<file path="config.mk">
export PLATFORM = ihp-sg13g2
export DESIGN_NAME = palindrome_scan_ctrl
export DESIGN_NICKNAME = d
export VERILOG_FILES = /design/src/rtl/palindrome_pkg.sv /design/src/rtl/palindrome_window.sv /design/src/rtl/palindrome_scan_ctrl.sv
export SDC_FILE = /design/constraint.sdc
export NUM_CORES = 1
export LEC_CHECK = 0
export BUFFER_PORTS_ARGS = -buffer_cell sg13g2_buf_2
export CAP_MARGIN = 5
export CORE_ASPECT_RATIO = 1.1
export CORE_UTILIZATION = 45
export DETAILED_ROUTE_END_ITERATION = 8
export GPL_TIMING_DRIVEN = 0
export PLACE_DENSITY = 0.67
export SLEW_MARGIN = 20
export SYNTH_ARGS = -nofsm -noshare
export SYNTH_HDL_FRONTEND = slang
export SYNTH_HIERARCHICAL = 1
export SYNTH_SLANG_ARGS = --single-unit
</file>
<file path="constraint.sdc">
create_clock -name clk -period 1.2 [get_ports clk]
set_clock_uncertainty 0.05 [all_clocks]
set_input_delay 0.12 -clock clk [delete_from_list [all_inputs] [get_ports clk]]
set_output_delay 0.12 -clock clk [all_outputs]
set_load 0.02 [all_outputs]
</file>
<file path="src/rtl/palindrome_pkg.sv">
// rtl/palindrome_pkg.sv - shared types and constants for the palindrome scan controller
package palindrome_pkg;

  typedef enum logic [1:0] {
    IDLE  = 2'd0,
    SHIFT = 2'd1,
    DONE  = 2'd2
  } pal_state_e;

  localparam int PAL_WIN = 3;

endpackage

</file>
<file path="src/rtl/palindrome_window.sv">
// rtl/palindrome_window.sv - serial 3-bit window with fill tracking and palindrome hit
module palindrome_window
  import palindrome_pkg::*;
(
  input  logic clk,
  input  logic reset,
  input  logic clear,
  input  logic shift_en,
  input  logic bit_in,
  output logic hit,
  output logic hit_valid
);

  // The two stored bits plus the incoming bit form the full window; the
  // oldest stored bit is the one compared against the incoming bit.
  logic [PAL_WIN-2:0] hist_q;
  logic [1:0]         fill_q;

  always_ff @(posedge clk) begin
    if (reset || clear) begin
      hist_q <= '0;
      fill_q <= '0;
    end else if (shift_en) begin
      hist_q <= {hist_q[PAL_WIN-3:0], bit_in};
      if (fill_q != 2'(PAL_WIN - 1)) begin
        fill_q <= fill_q + 2'd1;
      end
    end
  end

  assign hit       = (hist_q[PAL_WIN-2] == bit_in);
  assign hit_valid = (fill_q == 2'(PAL_WIN - 1));

endmodule

</file>
<file path="src/rtl/palindrome_scan_ctrl.sv">
// rtl/palindrome_scan_ctrl.sv - word-level sequencer for the serial palindrome window detector
module palindrome_scan_ctrl
  import palindrome_pkg::*;
#(
  parameter int DATA_W = 16,
  localparam int CNT_W = $clog2(DATA_W - 1),
  localparam int MAP_W = DATA_W - 2
) (
  input  logic              clk,
  input  logic              reset,
  input  logic              in_valid_i,
  output logic              in_ready_o,
  input  logic [DATA_W-1:0] in_data_i,
  output logic              out_valid_o,
  input  logic              out_ready_i,
  output logic [CNT_W-1:0]  out_count_o,
  output logic [MAP_W-1:0]  out_map_o,
  output logic              busy_o
);

  localparam int K_W = $clog2(DATA_W);
  localparam logic [K_W-1:0] K_LAST = K_W'(DATA_W - 1);

  pal_state_e        state_q, state_d;
  logic [DATA_W-1:0] sreg_q;
  logic [K_W-1:0]    k_q;
  logic [CNT_W-1:0]  count_q;
  logic [MAP_W-1:0]  map_q;
  logic              accept;
  logic              shift_en;
  logic              hit;
  logic              hit_valid;

  always_comb begin
    state_d  = state_q;
    accept   = 1'b0;
    shift_en = 1'b0;
    case (state_q)
      IDLE: begin
        if (in_valid_i) begin
          accept  = 1'b1;
          state_d = SHIFT;
        end
      end
      SHIFT: begin
        shift_en = 1'b1;
        if (k_q == K_LAST) begin
          state_d = DONE;
        end
      end
      DONE: begin
        if (out_ready_i) begin
          state_d = IDLE;
        end
      end
      default: state_d = IDLE;
    endcase
  end

  always_ff @(posedge clk) begin
    if (reset) begin
      state_q <= IDLE;
      sreg_q  <= '0;
      k_q     <= '0;
      count_q <= '0;
      map_q   <= '0;
    end else begin
      state_q <= state_d;
      if (accept) begin
        sreg_q  <= in_data_i;
        k_q     <= '0;
        count_q <= '0;
        map_q   <= '0;
      end else if (shift_en) begin
        // MSB streams out first, so bit k of the scan is always sreg_q's top bit
        sreg_q <= {sreg_q[DATA_W-2:0], 1'b0};
        k_q    <= k_q + K_W'(1);
        if (hit && hit_valid) begin
          count_q <= count_q + CNT_W'(1);
          map_q   <= map_q | (MAP_W'(1) << (k_q - K_W'(2)));
        end
      end
    end
  end

  palindrome_window u_window (
    .clk       (clk),
    .reset     (reset),
    .clear     (accept),
    .shift_en  (shift_en),
    .bit_in    (sreg_q[DATA_W-1]),
    .hit       (hit),
    .hit_valid (hit_valid)
  );

  // Ready is held low for the whole reset pulse, not only after the first edge.
  assign in_ready_o  = (state_q == IDLE) && !reset;
  assign out_valid_o = (state_q == DONE);
  assign busy_o      = (state_q == SHIFT);
  assign out_count_o = count_q;
  assign out_map_o   = map_q;

endmodule
</file>
==> impl_metrics.env, run 1 <==
export IMPL_regArea_um2=2160
export IMPL_synth_area_um2=4020
export IMPL_p_int_w=0.00246
export IMPL_cts_tree="done"
export IMPL_clk_latency_ns=0.23
export IMPL_io_pins=41
export IMPL_synth_most_common_cell="nor2_1"
export IMPL_port_buffers=40
export IMPL_grt_pass1_wl_um=11600
export IMPL_cp_arrival_ns=0.98
export IMPL_start_util=0.474
export IMPL_critPathRequiredTime_ns=1.03
export IMPL_hold_viol=0
export IMPL_r2r_setup_slack_ns=0.05
export IMPL_syn_area_per_cell_um2=16.1
export IMPL_vias=1876
export IMPL_hp_class="in2reg"
export IMPL_instances_no_fill=367
export IMPL_clock_root_buffer="buf_4"
export IMPL_combPwrFrac=0.091
export IMPL_grt_use_total=0.0624
export IMPL_drive_above_1_share=0.221
export IMPL_area_growth_synth_to_final_pct=28.8
export IMPL_die_w_um=125
export IMPL_postRouteAntennaNets=0
export IMPL_yosys_top_cells_count="49 x nor2_1, 44 x dfrbpq_1, 29 x a21oi_1"
export IMPL_p_total_w=0.00296
export IMPL_antenna_found_initial=0
export IMPL_cpMostUsedCell="buf_8"
export IMPL_synthCells=249
export IMPL_relSlewSlack=0.918
export IMPL_taps=0
export IMPL_cts_buffer_depth=2
export IMPL_netlist_cell_type_count=28
export IMPL_multi_input_area_um2=1680
export IMPL_gp_congestion=0.467
export IMPL_crit_path_start_kind="flop"
export IMPL_cp_end_kind="output pin"
export IMPL_htree_levels=3
export IMPL_wl_per_cell_um=20.1
export IMPL_die_h_um=134
export IMPL_clock_fmax_mhz=873
export IMPL_ys_seq_area_frac=0.536
export IMPL_drv_fanout=0
export IMPL_crit_buf_inv=5
export IMPL_tightest_slew_ns=0.206
export IMPL_cts_buffers=9
export IMPL_ys_warn_count=4
export IMPL_synth_top_area_share=0.536
export IMPL_num_nets_final=385
export IMPL_drv_cap=0
export IMPL_dp_hpwl_um=5730
export IMPL_finalMaxSlewViolations=0
export IMPL_status="completed"
export IMPL_grt_max_degree=9
export IMPL_place_inst=346
export IMPL_setup_violations=0
export IMPL_clk_pin_slew_ns=0.05
export IMPL_drc=0
export IMPL_slowest_stage="dfrbpq_2"
export IMPL_p_seq_frac=0.702
export IMPL_synth_area_top_cells="dfrbpq_1 54%, nor2_1 8.8%, a21oi_1 6.5%"
export IMPL_fin_crit_ns=1.15
export IMPL_synth_seq_cells=44
export IMPL_nFillCells=474
export IMPL_std_cell_rows=25
export IMPL_p_clk_frac=0.207
export IMPL_post_route_period_util=0.954
export IMPL_die_area_um2=16800
export IMPL_core_area_um2=8480
export IMPL_wl_um=7370
export IMPL_path_max_fanout=8
export IMPL_cp_top_family="buffers and inverters"
export IMPL_worstSetupPathType="reg2out"
export IMPL_synth_ff_type="dfrbpq_1"
export IMPL_first_pass_iters=4
export IMPL_peakVddDrop_v=0.00329
export IMPL_via_per_inst=5.11
export IMPL_cp_slowest_stage_delay_ns=0.20
export IMPL_grt_overflow=0
export IMPL_powerDensity_nw_per_um2=571
export IMPL_drtIter0Drc=100
export IMPL_diodes=0
export IMPL_crit_chain="buf_8 > buf_8 > buf_8 > buf_8 > nor3_2 > buf_2"
export IMPL_synth_top_area_cell="dfrbpq_1"
export IMPL_switching_share=0.166
export IMPL_grt_pass1_vias=1972
export IMPL_p_leak_nw=229
export IMPL_p_sw_w=0.000491
export IMPL_cts_sinks=44
## power by group through the flow
stage               Sequential (W)  Combinational (W)  Clock [W]
floorplan                  0.00209           0.000154          0
CTS                        0.00207           0.000244   0.000637
global placement           0.00210           0.000212          0
global route               0.00208           0.000296   0.000690
finish                     0.00207           0.000270   0.000612
detailed placement         0.00210           0.000226          0
## through the flow
step           hold slack [ns]  instance area [um2]   util  setup TNS [ns]  setup WS (ns)
2_1_floorplan            0.126                 4330      -               0          0.179
3_3_place_gp             0.222                 4690  0.553               0         0.0401
3_5_place_dp             0.223                 4800  0.566           -1.69         -0.250
4_1_cts                 0.0120                 5030  0.593               0       0.000537
5_1_grt                 0.0507                 5180  0.611         -0.0178       -0.00985
6_report                0.0680                 5180  0.611               0         0.0549
## routing by layer
metal	part of all wire	wire length (um)	global-route usage	up-vias
Metal1	-	-	-	1052
Metal2	0.57	4220	0.168	809
Metal3	0.41	3010	0.0917	15
Metal4	0.018	136	0	0
Metal5	0	0	0	-
## path summary, 6_finish.rpt
| kind | from | end | depth (start not counted) |
|---|---|---|---|
| worst max-delay path | state_q[0] | in_ready_o | 6 |
| worst min-delay path | out_ready_i | state_q[1] | 4 |
| worst max register to register | state_q[0] | sreg_q[8] | 8 |
| worst min register to register | out_map_o[11] | out_map_o[11] | 2 |
## sequential cells by signal, summed over array words and instances, names as in the netlist
name,cells
u_window/hist_q,2
state_q,2
k_q,4
out_map_o,14
u_window/fill_q,2
out_count_o,4
sreg_q,16
## cells in the final DEF (no fill, tap or decap), types with 5 or more instances in the layout
master,instances
tiehi,44
buf_8,5
inv_1,19
xnor2_1,8
buf_2,47
nor4_1,10
nand2b_1,16
nand2_1,8
nor3_1,6
or2_1,11
buf_4,15
dfrbpq_1,42
buf_1,15
o21ai_1,6
nor2_1,48
a21oi_1,29
nor2b_1,7
## area by class of cell
type / instances / area share
sequential: 44 / 0.417
tie: 44 / 0.0616
multi-input combinational: 175 / 0.324
clock buffer: 9 / 0.0252
inverter: 15 / 0.0158
timing repair buffer: 63 / 0.120
buffer: 13 / 0.0319
clock inverter: 4 / 0.00420
## tightest hold or removal path: stages
cell,delay [ns]
buf_2,0.06
inv_1,0.03
a22oi_1,0.07
nor2_1,0.03
## kinds of logic after synthesis
family | Yosys count | share of synthesized area
AOI/OAI and AO/OA | 40 | 0.0961
xor gates and xnor gates | 10 | 0.0361
buffers and inverters | 28 | 0.0537
DFF | 44 | 0.536
other | 2 | 0.00361
and+or+nand+nor | 125 | 0.274
## timing repair
item                                   CTS  global route
setup buffers                            3             2
pin swaps                                0             2
setup endpoints to repair               18            24
endpoints found under the hold margin    0             2
resized for setup                       14            12
hold buffers                             0             3
No activity file was read; power rests on OpenSTA's default activity.
==> inputs of run 2 (changes only) <==
--- a/config.mk
+++ b/config.mk
@@ -8,10 +8,10 @@
 export BUFFER_PORTS_ARGS = -buffer_cell sg13g2_buf_2
 export CAP_MARGIN = 5
 export CORE_ASPECT_RATIO = 1.1
-export CORE_UTILIZATION = 45
+export CORE_UTILIZATION = 56
 export DETAILED_ROUTE_END_ITERATION = 8
 export GPL_TIMING_DRIVEN = 0
-export PLACE_DENSITY = 0.67
+export PLACE_DENSITY = 0.81
 export SLEW_MARGIN = 20
 export SYNTH_ARGS = -nofsm -noshare
 export SYNTH_HDL_FRONTEND = slang
==> impl_metrics.env, run 2 (synthesized netlist as in run 1, its figures left out) <==
export IMPL_status="completed"
export IMPL_postRouteAntennaNets=0
export IMPL_r2r_setup_slack_ns=0.07
export IMPL_cp_arrival_ns=0.99
export IMPL_fin_tns_setup_ns=0
export IMPL_cp_end_kind="output pin"
export IMPL_finalInstanceArea_um2=5150
export IMPL_crit_buf_inv=5
export IMPL_critPathRequiredTime_ns=1.03
export IMPL_p_total_w=0.00296
export IMPL_clk_latency_ns=0.23
export IMPL_mostFrequentLayoutCells="49 x buf_2, 48 x nor2_1, 44 x tiehi, 42 x dfrbpq_1, 29 x a21oi_1"
export IMPL_die_area_um2=14300
export IMPL_wl_metal4_um=276
export IMPL_place_inst=346
export IMPL_clock_fmax_mhz=865
export IMPL_peakVddDrop_v=0.00337
export IMPL_wl_per_cell_um=21.2
export IMPL_std_cell_rows=23
export IMPL_post_route_period_util=0.963
export IMPL_grt_max_degree=9
export IMPL_worstHoldEndpoint="sreg_q[0]"
export IMPL_taps=0
export IMPL_grt_overflow=0
export IMPL_reg2reg_to="out_map_o[10]"
export IMPL_crit_path_start_kind="flop"
export IMPL_dp_hpwl_um=5850
export IMPL_first_pass_iters=4
export IMPL_grt_use_total=0.0760
export IMPL_drv_fanout=0
export IMPL_num_nets_final=381
export IMPL_fin_crit_ns=1.16
export IMPL_drv_cap=0
export IMPL_path_max_fanout=8
export IMPL_powerDensity_nw_per_um2=574
export IMPL_die_h_um=124
export IMPL_start_util=0.577
export IMPL_wl_metal2_um=4580
export IMPL_via_per_inst=5.46
export IMPL_min_delay_start="in_data_i[0]"
export IMPL_fin_util=0.739
export IMPL_setup_violations=0
export IMPL_cp_slowest_stage_delay_ns=0.20
export IMPL_drive_above_1_share=0.229
export IMPL_crit_start="state_q[0]"
export IMPL_io_pins=41
export IMPL_finalMaxSlewViolations=0
export IMPL_cts_tree="done"
export IMPL_largest_reg_flops=16
export IMPL_cts_buffers=9
export IMPL_rsz0062_at_grt="yes"
export IMPL_worstSetupPathType="reg2out"
export IMPL_highest_layer="Metal4"
export IMPL_hp_class="in2reg"
export IMPL_clk_pin_slew_ns=0.05
export IMPL_worstReg2RegStart="sreg_q[15]"
export IMPL_tightest_slew_ns=0.212
export IMPL_dr_wl_metal3_um=2840
export IMPL_core_area_um2=6970
export IMPL_hold_path_depth=3
export IMPL_grt_pass1_wl_um=12400
export IMPL_vias=1981
export IMPL_cts_sinks=44
export IMPL_antenna_found_initial=0
export IMPL_instances_no_fill=363
export IMPL_port_buffers=40
export IMPL_p_leak_nw=138
export IMPL_relSlewSlack=0.915
export IMPL_diodes=0
export IMPL_wl_um=7690
export IMPL_grt_pass1_vias=2012
export IMPL_die_w_um=116
export IMPL_clock_root_buffer="buf_4"
export IMPL_cpMostUsedCell="buf_8"
export IMPL_drtIter0Drc=100
export IMPL_cts_buffer_depth=2
export IMPL_area_growth_synth_to_final_pct=28.0
export IMPL_drc=0
export IMPL_gp_congestion=0.478
export IMPL_slowest_stage="dfrbpq_2"
export IMPL_htree_levels=3
export IMPL_crit_chain="buf_2 > buf_8 > buf_8 > buf_8 > nor3_2 > buf_2"
export IMPL_cp_top_family="buffers and inverters"
export IMPL_final_common_cell="buf_2"
export IMPL_top_register="sreg_q"
export IMPL_worst_r2r_cell_count=6
export IMPL_dpl_cell_area_um2=4800
export IMPL_hold_viol=0
[run 2: cell count changes in the layout (fill, tap and decap cells not counted), sizes merged]
cell / before / now
buf: 82 / 79
dlygate4sd3: 3 / 2
[run 2: worst max path at each step]
stage                         end  cells after the start  slack (ns)
finish                 in_ready_o                      6        0.04
floorplan                  k_q[3]                      5        0.18
detailed placement      sreg_q[3]                      7       -0.28
CTS                    in_ready_o                      6       -0.01
global route           in_ready_o                      6       -0.03
global placement    out_map_o[12]                      5        0.08
[run 2: routing by layer]
| metal | vias to the layer above | global-route usage |
|---|---|---|
| Metal5 | - | 0 |
| Metal4 | 0 | 0.000331 |
| Metal2 | 892 | 0.222 |
| Metal3 | 43 | 0.0991 |
| Metal1 | 1046 | - |
[run 2: metrics by stage]
step / worst slack, ns / hold slack [ns]
floorplan: 0.179 / 0.126
global placement: 0.0847 / 0.222
detailed placement: -0.280 / 0.224
CTS: -0.0105 / 0.00145
global route: -0.0294 / 0.0359
finish: 0.0443 / 0.0350
[run 2: what timing repair did]
action                                 CTS  global route
setup endpoints to repair               15            21
hold buffers                             0             2
setup buffers                            2             0
pin swaps                                0             1
gates resized for setup                 13            13
endpoints found under the hold margin    0             2
gates cloned                             0             0
[run 2: worst reg2reg max path, stage delays in order, from the launching register on]
cell and delay [ns]:
dfrbpq_1 0.23, xnor2_1 0.12, nand2_2 0.09, buf_2 0.15, nor3_1 0.17, nand2_1 0.11, a21oi_1 0.09
[run 2: area by class of cell]
class	instances	area, um2
inverter	15	81.6
multi-input combinational	175	1710
sequential	44	2160
clock inverter	4	21.8
tie	44	319
clock buffer	9	131
timing repair buffer	59	573
fill	335	1820
buffer	13	151
[run 2: report_power, final]
group	internal, W	switching [W]
Clock	0.000286	0.000325
Combinational	0.000124	0.000145
Sequential	0.00205	0.0000259
Total	0.00246	0.000496
